--- src/rtl/johnson_pkg.sv ---
// Shared types and Johnson-code helpers for the johnson_seq_ctrl slice.
// Helpers work on a zero-extended 32-bit word plus the active stage count.
package johnson_pkg;

    localparam int unsigned JC_MAX_W = 32;

    typedef logic [JC_MAX_W-1:0] jc_word_t;

    typedef enum logic [1:0] {
        ST_IDLE  = 2'd0,
        ST_RUN   = 2'd1,
        ST_PAUSE = 2'd2,
        ST_DONE  = 2'd3
    } seq_state_e;

    // Shift right, feeding the inverted LSB into the top stage.
    function automatic jc_word_t jc_next_fwd(input jc_word_t jc, input int unsigned w);
        jc_word_t inv_lsb;
        inv_lsb = jc_word_t'(~jc[0]);
        return (jc >> 1) | (inv_lsb << (w - 1));
    endfunction

    // Shift left, feeding the inverted MSB into stage 0; mask keeps bits above w clear.
    function automatic jc_word_t jc_next_rev(input jc_word_t jc, input int unsigned w);
        jc_word_t mask;
        jc_word_t msb;
        mask = (w >= JC_MAX_W) ? '1 : ((jc_word_t'(1) << w) - jc_word_t'(1));
        msb  = (jc >> (w - 1)) & jc_word_t'(1);
        return ((jc << 1) & mask) | (msb ^ jc_word_t'(1));
    endfunction

    function automatic int unsigned jc_to_index(input jc_word_t jc, input int unsigned w);
        jc_word_t    t;
        int unsigned ones;
        t    = jc;
        ones = 0;
        for (int unsigned i = 0; i < JC_MAX_W; i++) begin
            if (i < w && t[0]) begin
                ones++;
            end
            t = t >> 1;
        end
        return jc[0] ? (w + (w - ones)) : ones;
    endfunction

    // Legal codes have at most one 0/1 boundary between adjacent stages.
    function automatic logic jc_is_legal(input jc_word_t jc, input int unsigned w);
        jc_word_t    t;
        int unsigned edges;
        t     = jc;
        edges = 0;
        for (int unsigned i = 0; i + 1 < JC_MAX_W; i++) begin
            if (i + 1 < w && t[0] != t[1]) begin
                edges++;
            end
            t = t >> 1;
        end
        return edges <= 1;
    endfunction

endpackage

--- src/rtl/johnson_phase_decoder.sv ---
// Combinational decode of a Johnson code into its one-hot phase.
module johnson_phase_decoder
    import johnson_pkg::*;
#(
    parameter int unsigned WIDTH = 4
) (
    input  logic [WIDTH-1:0]   jc,
    output logic [2*WIDTH-1:0] phase
);

    int unsigned idx;

    always_comb begin
        idx   = jc_to_index(jc_word_t'(jc), WIDTH);
        phase = (2*WIDTH)'(1) << idx;
    end

endmodule

--- src/rtl/johnson_seq_ctrl.sv ---
// Command-driven stepper for a WIDTH-stage Johnson counter with pause/abort.
// Optional illegal-code recovery is built when JC_ILLEGAL_RECOVERY_EN is defined.
module johnson_seq_ctrl
    import johnson_pkg::*;
#(
    parameter int unsigned WIDTH = 4,
    parameter int unsigned CNT_W = 8
) (
    input  logic               clk,
    input  logic               reset,
    input  logic               cmd_valid,
    output logic               cmd_ready,
    input  logic [CNT_W-1:0]   cmd_steps,
    input  logic               cmd_dir,
    input  logic               pause,
    input  logic               abort,
    output logic [WIDTH-1:0]   jc_state,
    output logic [2*WIDTH-1:0] phase,
    output logic               step_pulse,
    output logic               busy,
    output logic               done,
    output logic               err
);

    seq_state_e       state_q, state_d;
    logic [WIDTH-1:0] jc_q, jc_d;
    logic [CNT_W-1:0] rem_q, rem_d;
    logic             dir_q, dir_d;
    logic             step_pulse_q, step_pulse_d;
    logic             legal;

`ifdef JC_ILLEGAL_RECOVERY_EN
    logic             err_q, err_d;

    assign legal = jc_is_legal(jc_word_t'(jc_q), WIDTH);
    assign err   = err_q;
`else
    assign legal = 1'b1;
    assign err   = 1'b0;
`endif

    always_comb begin
        state_d      = state_q;
        jc_d         = jc_q;
        rem_d        = rem_q;
        dir_d        = dir_q;
        step_pulse_d = 1'b0;

        unique case (state_q)
            ST_IDLE: begin
                if (cmd_valid && cmd_ready) begin
                    rem_d   = cmd_steps;
                    dir_d   = cmd_dir;
                    state_d = (cmd_steps == '0) ? ST_DONE : ST_RUN;
                end
            end
            ST_RUN: begin
                if (abort) begin
                    state_d = ST_IDLE;
                end else if (pause) begin
                    state_d = ST_PAUSE;
                end else begin
                    jc_d         = dir_q ? WIDTH'(jc_next_rev(jc_word_t'(jc_q), WIDTH))
                                         : WIDTH'(jc_next_fwd(jc_word_t'(jc_q), WIDTH));
                    step_pulse_d = 1'b1;
                    rem_d        = rem_q - CNT_W'(1);
                    if (rem_q == CNT_W'(1)) begin
                        state_d = ST_DONE;
                    end
                end
            end
            ST_PAUSE: begin
                if (abort) begin
                    state_d = ST_IDLE;
                end else if (!pause) begin
                    state_d = ST_RUN;
                end
            end
            ST_DONE: begin
                state_d = ST_IDLE;
            end
            default: begin
                state_d = ST_IDLE;
            end
        endcase

`ifdef JC_ILLEGAL_RECOVERY_EN
        // Recovery overrides everything, including a step decided above.
        err_d = err_q;
        if (!legal) begin
            jc_d         = '0;
            err_d        = 1'b1;
            step_pulse_d = 1'b0;
            state_d      = ST_IDLE;
        end
`endif
    end

    always_ff @(posedge clk) begin
        if (reset) begin
            state_q      <= ST_IDLE;
            jc_q         <= '0;
            rem_q        <= '0;
            dir_q        <= 1'b0;
            step_pulse_q <= 1'b0;
        end else begin
            state_q      <= state_d;
            jc_q         <= jc_d;
            rem_q        <= rem_d;
            dir_q        <= dir_d;
            step_pulse_q <= step_pulse_d;
        end
    end

`ifdef JC_ILLEGAL_RECOVERY_EN
    always_ff @(posedge clk) begin
        if (reset) begin
            err_q <= 1'b0;
        end else begin
            err_q <= err_d;
        end
    end
`endif

    // Ready is withheld while an illegal code is pending recovery so no command is dropped.
    assign cmd_ready  = (state_q == ST_IDLE) && legal;
    assign busy       = (state_q == ST_RUN) || (state_q == ST_PAUSE);
    assign done       = (state_q == ST_DONE);
    assign step_pulse = step_pulse_q;
    assign jc_state   = jc_q;

    johnson_phase_decoder #(
        .WIDTH(WIDTH)
    ) u_phase_decoder (
        .jc    (jc_q),
        .phase (phase)
    );

endmodule

--- config.mk ---
export PLATFORM = asap7
export DESIGN_NAME = johnson_seq_ctrl
export DESIGN_NICKNAME = d
export VERILOG_FILES = /design/src/rtl/johnson_pkg.sv /design/src/rtl/johnson_phase_decoder.sv /design/src/rtl/johnson_seq_ctrl.sv
export SDC_FILE = /design/constraint.sdc
export NUM_CORES = 1
export LEC_CHECK = 0
export BUFFER_PORTS_ARGS = -buffer_cell BUFx2_ASAP7_75t_R
export CORE_ASPECT_RATIO = 1.25
export CORE_MARGIN = 1
export CORE_UTILIZATION = 40
export CORNER = BC
export CTS_BUF_LIST = BUFx16f_ASAP7_75t_R
export DETAILED_ROUTE_END_ITERATION = 10
export GPL_TIMING_DRIVEN = 0
export PLACE_DENSITY_LB_ADDON = 0.1
export SETUP_SLACK_MARGIN = 40.0
export SYNTH_ARGS = -nofsm -noshare
export SYNTH_HDL_FRONTEND = slang
export SYNTH_SLANG_ARGS = --single-unit
--- constraint.sdc ---
# times in ps, capacitances in fF
create_clock -name clk -period 200 [get_ports clk]
set_clock_uncertainty 15 [all_clocks]
set_input_delay 40 -clock clk [delete_from_list [all_inputs] [get_ports clk]]
set_output_delay 40 -clock clk [all_outputs]
set_load 10 [all_outputs]
==> impl_metrics.csv, run 1 <==
group,metric,value,unit
run_status,status,"complete, but fails checks",
run_status,violations,"negative setup slack",
detailed_routing,drc_errors,0,
global_routing,grt_max_degree,12,
global_routing,grt-ovfl-total,0,
run,drv_cap,0,
detailed_routing,num_vias,1568,
timing,hold_violations,0,
finish,area_growth,61.1,%
detailed_routing,wl,426,um
pwr,swShare,0.309,
synth,netlist_area,16.6,um^2
pwr,pwr_density_cell,20600,nW/um^2
global_routing,grt_pass1_vias,1476,
pwr,p_seq_frac,0.270,
pwr,vdd_drop_max,0.0108,V
detailed_routing,antenna_left,0,
finish,layout-drive-gt1-share,0.571,
synth,syn_inst,144,
setup_path,end_kind,"output port",
synth,syn_nets,158,
timing,rsz0062_at_grt,"true",
pwr,p_int,381,uW
synth,ys.warnings.count,1,
synth,ys_types,29,
finish,antenna_cells,0,
detailed_routing,first_iter_violations,25,
placed_design,dp_slack,2.43,ps
hold_path,hold_class,"in2reg",
detailed_routing,wl_per_cell,1.67,um
synth,seq_area_frac_synth,0.281,
pwr,total_leakage_power,21.6,nW
floorplanning,start_util,0.413,
synth,avgSynthCellArea,0.115,um^2
global_routing,grt_pass1_wl,664,um
timing,max_slew_margin,0.868,
timing,postLayoutSetupSlackWorst,-12.9,ps
setup_path,setup.worst_path.class,"reg2out",
floorplanning,dieArea,71.5,um^2
floorplanning,row_count,26,
timing,worst_slew_pin_slew,42.1,ps
cts,holdBufCountCts,0,
detailed_routing,drt_pass1_iterations,3,
cts,cts_buffers,3,
cts,cts_sinks,16,
cts,clk_latency,28,ps
synth,synth.most_common_cell,"INVx1",
synth,synth_top_area_frac,0.281,
timing,min_period,213,ps
timing,min_period_over_period,1.06,
pwr,finalPower,551,uW
cts,cts_buffer_depth,2,
floorplanning,io-pin-count,31,
synth,synthFlopType,"DFFHQNx1",
placed_design,dp_hpwl,286,um
timing,drv_slew,0,
timing,setup_violations,5,
placed_design,port_buffers,28,
placed_design,gp_congestion,0.496,
synth,synth_common_cells,"INVx1 (17), DFFHQNx1 (16), AO21x1 (14), BUFx2 (11), OA211x2 (10)",
pwr,power.switching,170,uW
floorplanning,design.core.area,40.2,um^2
floorplanning,die_w,7.76,um
pwr,p_comb_frac,0.381,
floorplanning,die_h,9.20,um
pwr,clockPowerShare,0.349,
timing,max_freq,4700,MHz
cts,path_clk_slew,8,ps
synth,async_reset_ff_frac,0,
cts,root_buffer,"BUFx16f",
setup_path,cp-start-kind,"flip-flop",
synth,synth_top_cells_by_area,"DFFHQNx1 (28%), AO21x1 (7.4%), OA211x2 (7.0%)",
setup_path,critPathArrivalTime,158,ps
cts,cts-htree-levels,1,
setup_path,cp.required,145,ps
cts,cts_tree,"done",
detailed_routing,via_per_inst,6.15,
synth,ys_seq_elements,16,
synth,yosysTopAreaCell,"DFFHQNx1",
setup_path,critical_path.max_fanout,4,
global_routing,track_usage,0.0710,
finish,nets,218,
[metrics by stage]
step | instance area, um^2 | setup TNS, ps | util | std cells | hold slack, ps
global route | 26.8 | -69.9 | 0.666 | 255 | 11.2
detailed placement | 21.1 | 0 | 0.525 | 224 | 35.4
global placement | 21.1 | 0 | 0.525 | 224 | 35.2
CTS | 26.0 | -49.5 | 0.647 | 249 | 9.20
floorplan | 17.5 | 0 | - | 144 | 32.3
finish | 26.8 | -51.0 | 0.666 | 255 | 9.75
[area by class of cell]
type | count | area [um^2]
repair buffers | 54 | 6.24
clock inverters | 1 | 0.0583
clock buffers | 3 | 0.962
tie cells | 1 | 0.0437
plain buffers | 12 | 1.46
fillers | 192 | 13.4
multi-input cells | 98 | 10.6
well taps | 52 | 1.52
inverters | 18 | 1.17
flip-flops and latches | 16 | 4.68
[worst paths after layout]
path / start / to / slack [ps] / cells after the start
max: jc_state[3] / phase[2] / -13 / 5
min: reset / rem_q[1] / 10 / 2
max reg2reg: state_q[0] / rem_q[5] / 18 / 5
min reg2reg: rem_q[7] / rem_q[7] / 38 / 2
[repair_timing]
action	CTS	global route
gates resized for setup	55	7
pin swaps	24	14
gates cloned	1	1
setup buffers	20	5
endpoints found under the setup margin	24	29
[flip-flops by register name, summed over array words and instances (netlist names)]
register    flops
step_pulse      1
dir_q           1
rem_q           8
jc_state        4
state_q         2
[placed cells by master (no fill, tap or decap), drive strengths merged]
cell,count
NOR2,9
XNOR2,1
AOI211,2
XOR2,1
INV,19
AOI21,6
NOR3,1
AND3,4
AND2,4
AND4,7
OAI21,2
NAND2,9
AOI221,1
AND5,1
OA211,10
AO32,5
OR3,5
OR4,6
TIELO,1
OA21,9
AO21,14
DFFHQN,16
BUF,69
NAND3,1
[worst max-delay path: stages (launching register included)]
cell and delay [ps]:
DFFHQNx1 38, BUFx6f 15, XNOR2x2 27, AO21x2 23, NOR2x2 9, BUFx6f 16
[metal layers]
metal  share of wire  global-route usage  wire length, um
M2              0.34               0.146              146
M3              0.55               0.157              234
M4             0.085              0.0231               36
M5             0.019              0.0140                8
M6                 0                   0                0
M7                 0                   0                0
[cell families after synthesis]
family                 Yosys count  synth area share
other                            1           0.00263
AND/OR/NAND/NOR                 47             0.274
AO/OA/AOI/OAI                   48             0.318
buffers and inverters           30             0.105
flip-flops                      16             0.281
XOR/XNOR                         2            0.0193
[power groups by stage]
| stage | sequential [mW] | combinational, mW | clock, mW |
|---|---|---|---|
| 3_5_place_dp | 0.152 | 0.161 | 0 |
| 6_report | 0.149 | 0.210 | 0.192 |
| 5_1_grt | 0.149 | 0.216 | 0.197 |
| 2_1_floorplan | 0.150 | 0.137 | 0 |
| 3_3_place_gp | 0.152 | 0.161 | 0 |
| 4_1_cts | 0.149 | 0.201 | 0.193 |
No activity file was read; power rests on OpenSTA's default activity.
==> run 2: changes to the inputs <==
- GPL_TIMING_DRIVEN: 0 -> unset
- SYNTH_HIERARCHICAL: unset -> 1
- SYNTH_MINIMUM_KEEP_SIZE: unset -> 0
==> run 2 against run 1 <==
Against the previous run:
- the flow still finishes with violations (negative setup slack)
- maximum frequency is 0.90% higher
- sequential share of layout area is 0.18 points lower
- worst hold slack better by 3.4 ps
- power is 7.6% lower
- routed wire length is 1.6% higher
- cell count is 2.0% higher
- sequential power hardly changed
- clock power hardly changed
- critical path depth stayed put
- largest cell class unchanged
==> impl_metrics.csv, run 2 <==
group,metric,value,unit
run_status,status,"complete, but fails checks",
run_status,violations,"negative setup slack",
global_routing,track_usage,0.0748,
setup_path,cp.required,145,ps
synth,synthFlopType,"DFFHQNx1",
detailed_routing,via_per_inst,6.17,
detailed_routing,antenna_left,0,
synth,synth_common_cells,"INVx1 (18), DFFHQNx1 (16), OA21x2 (12)",
run,drv_cap,0,
cts,cts_buffers,3,
synth,yosysTopAreaCell,"DFFHQNx1",
setup_path,end_kind,"output port",
cts,clk_latency,28,ps
floorplanning,die_h,9.26,um
detailed_routing,drt-m2-wl,148,um
global_routing,grt_max_degree,11,
global_routing,grt_pass1_vias,1510,
floorplanning,dieArea,72.3,um^2
setup_path,slowest_delay,43,ps
timing,max_slew_margin,0.807,
detailed_routing,first_iter_violations,22,
placed_design,dp_hpwl,291,um
detailed_routing,drt_pass1_iterations,3,
cts,cts_buffer_depth,2,
detailed_routing,routed-wl-m4,49,um
synth,synthAdderAreaFrac,0,
timing,min_period_over_period,1.06,
floorplanning,design.core.area,40.6,um^2
synth,ys_types,33,
cts,cts_sinks,16,
timing,timing.hold.ws,13.2,ps
synth,async_reset_ff_frac,0,
finish,area_growth,62.6,%
setup_path,setup.worst_path.class,"reg2out",
floorplanning,start_util,0.416,
global_routing,grt_pass1_wl,686,um
setup_path,worstSetupStartpoint,"jc_state[2]",
setup_path,slowest_stage,"DFFHQNx1",
detailed_routing,wl,433,um
setup_path,crit_chain,"INVx3 -> XOR2x1 -> AND2x4 -> OA21x2 -> BUFx6f",
synth,synth_compound_gate_area_share,0.308,
finish,finish.utilization,0.677,
timing,max_freq,4740,MHz
synth,syn_inst,143,
detailed_routing,drc_errors,0,
synth,ys.warnings.count,33,
floorplanning,row_count,26,
hold_path,min_path_cells,2,
finish,layout-drive-gt1-share,0.591,
setup_path,r2r-start,"state_q[0]",
setup_path,critPathArrivalTime,156,ps
placed_design,gp_congestion,0.518,
synth,synth_top_area_frac,0.276,
finish,nets,223,
synth,synth_comb_area_leader,"compound AO/OA/AOI/OAI gates",
synth,synthXorXnorAreaFrac,0.0199,
timing,setup_violations,6,
setup_path,cp-start-kind,"flip-flop",
timing,hold_violations,0,
pwr,pwr_density_cell,18500,nW/um^2
synth,avgSynthCellArea,0.118,um^2
timing,worst_slew_pin_slew,61.9,ps
synth,synth_top_cells_by_area,"DFFHQNx1 (28%), OA21x2 (7.3%), OA211x2 (6.2%)",
timing,drv_slew,0,
synth,synth-simple-area-share,0.289,
finish,layout_commonest_cell,"BUFx6f",
synth,ys_seq_elements,16,
detailed_routing,num_vias,1604,
finish,layout_common_cells,"BUFx6f (27), BUFx3 (21), BUFx2 (14)",
cts,cts_tree,"done",
placed_design,port_buffers,29,
finish,nFillCells,219,
cts,path_clk_slew,7,ps
pwr,vdd_drop_max,0.00980,V
synth,seq_area_frac_synth,0.276,
hold_path,hp-start,"reset",
synth,syn_nets,157,
hold_path,hold_class,"in2reg",
finish,antenna_cells,0,
cts,cts-htree-levels,1,
pwr,total_leakage_power,22.3,nW
timing,rsz0062_at_grt,"true",
timing,postLayoutSetupSlackWorst,-11.0,ps
setup_path,critical_path.max_fanout,5,
synth,netlist_area,16.9,um^2
floorplanning,io-pin-count,31,
finish,regMostFlops,"rem_q",
setup_path,reg2reg_depth,6,
timing,min_period,211,ps
global_routing,grt-ovfl-total,0,
detailed_routing,wl_m3,219,um
floorplanning,die_w,7.81,um
detailed_routing,wl_per_cell,1.67,um
cts,holdBufCountCts,0,
synth,synth.most_common_cell,"INVx1",
finish,largest_register_ffs,8,
cts,root_buffer,"BUFx16f",
-- run 2: cell count changes in the layout (fill, tap and decap cells not counted), moves of 3 or more --
cell / change
BUFx2: -4
INVx6: -3
OAI21x1: +3
DFFHQNx1: -5
AO21x1: -3
BUFx3: +3
INVx3: +7
OA21x2: +3
DFFHQNx2: +5
-- run 2: cell type report --
| class | instances | area, um^2 | share of cell area |
|---|---|---|---|
| clock buffers | 3 | 0.962 | 0.0351 |
| clock inverters | 1 | 0.0583 | 0.00212 |
| inverters | 19 | 1.17 | 0.0425 |
| multi-input cells | 99 | 10.9 | 0.396 |
| flip-flops and latches | 16 | 4.75 | 0.173 |
| well taps | 52 | 1.52 | 0.0552 |
| tie cells | 1 | 0.0437 | 0.00159 |
| repair buffers | 67 | 7.95 | 0.289 |
| repair inverters | 2 | 0.146 | 0.00531 |
-- run 2: per-layer routing --
metal	share of wire	global-route usage	vias up
M1	-	-	643
M2	0.34	0.152	828
M3	0.51	0.153	114
M4	0.11	0.0312	19
M5	0.037	0.0271	0
M6	0	0	0
M7	0	0	-
-- run 2: final timing paths --
check | end | slack [ps]
max | phase[2] | -11
min | step_pulse | 13
max reg2reg | rem_q[2] | 19
min reg2reg | rem_q[4] | 32
-- run 2: logic make-up after synthesis --
kind of cell | count (synthesis)
AO/OA/AOI/OAI | 47
flip-flops | 16
AND/OR/NAND/NOR | 48
XOR/XNOR | 2
buffers and inverters | 29
other | 1
-- run 2: through the flow --
stage	worst slack [ps]	area [um^2]	instances	total power, mW	TNS, ps
2_1_floorplan	-5.83	17.6	143	0.257	-11.7
3_3_place_gp	10.8	21.0	224	0.277	0
3_5_place_dp	8.70	21.0	224	0.277	0
4_1_cts	-10.8	26.1	253	0.500	-50.2
5_1_grt	-15.9	27.5	260	0.522	-78.9
6_report	-11.0	27.5	260	0.509	-50.1
-- run 2: report_power, final --
group          internal (mW)  leakage [nW]  switching [mW]
combinational         0.0861          18.4          0.0812
clock                  0.138          1.01          0.0533
sequential             0.136          2.86          0.0147
total                  0.360          22.3           0.149
-- run 2: critical path: cells and delay by family, from the launching register on --
kind / cells / cell delay, ps
and+or+nand+nor: 1 / 17
AOI/OAI and AO/OA: 1 / 17
DFF: 1 / 43
buffers and inverters: 2 / 28
xor gates and xnor gates: 1 / 22
-- run 2: what timing repair did --
item                                    in CTS  in global routing
gates cloned                                 4                  1
endpoints found under the setup margin      31                 31
gates resized for setup                     59                 19
setup buffers                               21                  6
pin swaps                                   12                  4
endpoints found under the hold margin        0                  0
==> run 3: changes to the inputs <==
- ABC_AREA: unset -> 1
- CTS_CLUSTER_SIZE: unset -> 10
==> run 3 against run 2 <==
Against the previous run:
- the flow still finishes with violations (negative setup slack)
- cell count rose by 9.6%
- first-iteration DRC count fell by 95%
- area after synthesis rose by 11%
- via count fell by 3.7%
- final area rose by 8.3%
- setup slack got worse by 23 ps
- highest routed layer unchanged
==> impl_metrics.csv, run 3 <==
group,metric,value,unit
run_status,status,"complete, but fails checks",
run_status,violations,"negative setup slack",
detailed_routing,via_per_inst,5.42,
synth,avgSynthCellArea,0.114,um^2
synth,async_reset_ff_frac,0,
global_routing,grt_max_degree,15,
floorplanning,row_count,28,
synth,synth.most_common_cell,"INVx1",
pwr,pwr_density_cell,20100,nW/um^2
setup_path,setup.worst_path.class,"reg2out",
pwr,vdd_drop_max,0.00521,V
timing,postLayoutSetupSlackWorst,-34.5,ps
timing,worst_slew_pin_slew,47.4,ps
global_routing,track_usage,0.0659,
setup_path,cp.required,145,ps
synth,netlist_area,18.8,um^2
setup_path,r2r_end,"rem_q[6]",
cts,cts_buffer_depth,2,
finish,layout-drive-gt1-share,0.520,
global_routing,grt_pass1_vias,1578,
timing,finalSetupTns,-192,ps
timing,timing.hold.ws,12.9,ps
finish,design_area,29.7,um^2
setup_path,r2r-start,"state_q[1]",
floorplanning,die_h,9.67,um
finish,largest_register_ffs,8,
finish,layout_commonest_cell,"BUFx6f",
synth,syn_nets,179,
cts,cts_tree,"done",
synth,yosysTopAreaCell,"DFFHQNx1",
cts,root_buffer,"BUFx16f",
placed_design,placedCellCount,262,
synth,ys_seq_elements,16,
hold_path,holdPathEnd,"dir_q",
synth,seq_area_frac_synth,0.248,
cts,cts_sinks,16,
finish,regMostFlops,"rem_q",
setup_path,cp-start-kind,"flip-flop",
pwr,total_leakage_power,22.6,nW
setup_path,slowest_delay,43,ps
timing,setup_violations,7,
cts,cts-htree-levels,1,
timing,max_freq,4260,MHz
synth,synthFlopType,"DFFHQNx1",
placed_design,gp_congestion,0.505,
synth,synth_top_area_frac,0.248,
detailed_routing,wl_per_cell,1.36,um
detailed_routing,drc_errors,0,
pwr,finalPower,599,uW
finish,layout_common_cells,"BUFx6f (24), BUFx3 (23), INVx1 (17)",
finish,finalNonFillerCells,285,
finish,antenna_cells,0,
detailed_routing,first_iter_violations,1,
hold_path,hp-start,"cmd_dir",
placed_design,place_area,24.2,um^2
timing,min_period,235,ps
cts,holdBufCountCts,0,
timing,min_period_over_period,1.17,
setup_path,critPathArrivalTime,180,ps
run,drv_cap,0,
setup_path,crit_buf_inv,3,
timing,drv_slew,0,
hold_path,min_path_cells,2,
floorplanning,dieArea,78.7,um^2
setup_path,crit_family,"XOR/XNOR gates",
synth,syn_inst,165,
setup_path,end_kind,"output port",
finish,area_growth,58.0,%
placed_design,port_buffers,29,
global_routing,grt-ovfl-total,0,
floorplanning,die_w,8.14,um
hold_path,hold_class,"in2reg",
synth,ys_types,28,
setup_path,reg2reg_depth,8,
synth,synth_common_cells,"INVx1 (24), NAND2x1 (18), AOI21x1 (16), DFFHQNx1 (16), NOR2x1 (15)",
finish,nets,244,
detailed_routing,antenna_left,0,
setup_path,slowest_stage,"DFFHQNx1",
floorplanning,start_util,0.408,
floorplanning,design.core.area,46.1,um^2
setup_path,r2r_slack,16,ps
global_routing,grt_pass1_wl,655,um
detailed_routing,drt_pass1_iterations,2,
placed_design,dp_slack,-13.2,ps
timing,max_slew_margin,0.852,
finish,finish.utilization,0.645,
synth,ys.warnings.count,33,
timing,hold_violations,0,
cts,path_clk_slew,8,ps
detailed_routing,wl,388,um
floorplanning,io-pin-count,31,
placed_design,dp_hpwl,297,um
cts,cts_buffers,3,
setup_path,critical_path.max_fanout,5,
timing,rsz0062_at_grt,"true",
detailed_routing,num_vias,1544,
synth,synth_top_cells_by_area,"DFFHQNx1 (25%), AOI21x1 (9.9%), NAND2x1 (8.4%)",
setup_path,crit_chain,"INVx3 -> XOR2x1 -> XOR2x2 -> INVx4 -> NOR2x2 -> BUFx6f",
cts,clk_latency,28,ps
-- run 3: changes by cell type in the layout (fill, tap and decap cells not counted), sizes merged, moves of 5 or more --
cell	before	now
OA211	9	0
AO21	9	14
NOR2	8	20
AND4	6	1
AOI21	5	16
NAND2	11	19
INV	22	30
OR3	5	0
-- run 3: metal layers --
metal | up-vias | global-route usage | wire [um]
M5 | 0 | 0.0291 | 21
M7 | - | 0 | 0
M2 | 816 | 0.114 | 129
M3 | 51 | 0.155 | 214
M6 | 0 | 0 | 0
M1 | 653 | - | -
M4 | 24 | 0.0199 | 22
-- run 3: worst max path at each step --
stage,end,from,cells after the start
floorplan,phase[2],jc_state[0],6
global placement,phase[2],jc_state[3],6
detailed placement,phase[2],jc_state[3],6
CTS,phase[2],jc_state[3],6
global route,phase[2],jc_state[3],6
finish,phase[2],jc_state[3],6
-- run 3: kinds of logic after synthesis --
group / after synthesis / share of synthesized area
XOR/XNOR: 5 / 0.0442
buffers and inverters: 34 / 0.102
AND/OR/NAND/NOR: 61 / 0.325
AO/OA/AOI/OAI: 48 / 0.278
other: 1 / 0.00232
flip-flops: 16 / 0.248
-- run 3: area by class of cell --
cell class                      count  area (um^2)
Inverter                           29         1.62
Sequential cell                    16         4.69
Clock buffer                        3        0.962
Tap cell                           56         1.63
Timing Repair Buffer               65         7.58
Multi-Input combinational cell    114         13.2
Fill cell                         238         16.4
Tie cell                            1       0.0437
Clock inverter                      1       0.0583
-- run 3: repair_timing --
| item | 4_1_cts | 5_1_grt |
|---|---|---|
| resized for setup | 72 | 3 |
| endpoints found under the setup margin | 29 | 30 |
| pin swaps | 13 | 2 |
| setup buffers | 17 | 1 |
| cloned | 1 | 0 |
-- run 3: where the power goes --
part	switching [mW]	internal, mW	leakage, nW
sequential	0.0147	0.138	2.68
clock	0.0555	0.138	1.01
combinational	0.134	0.118	18.9
total	0.204	0.395	22.6
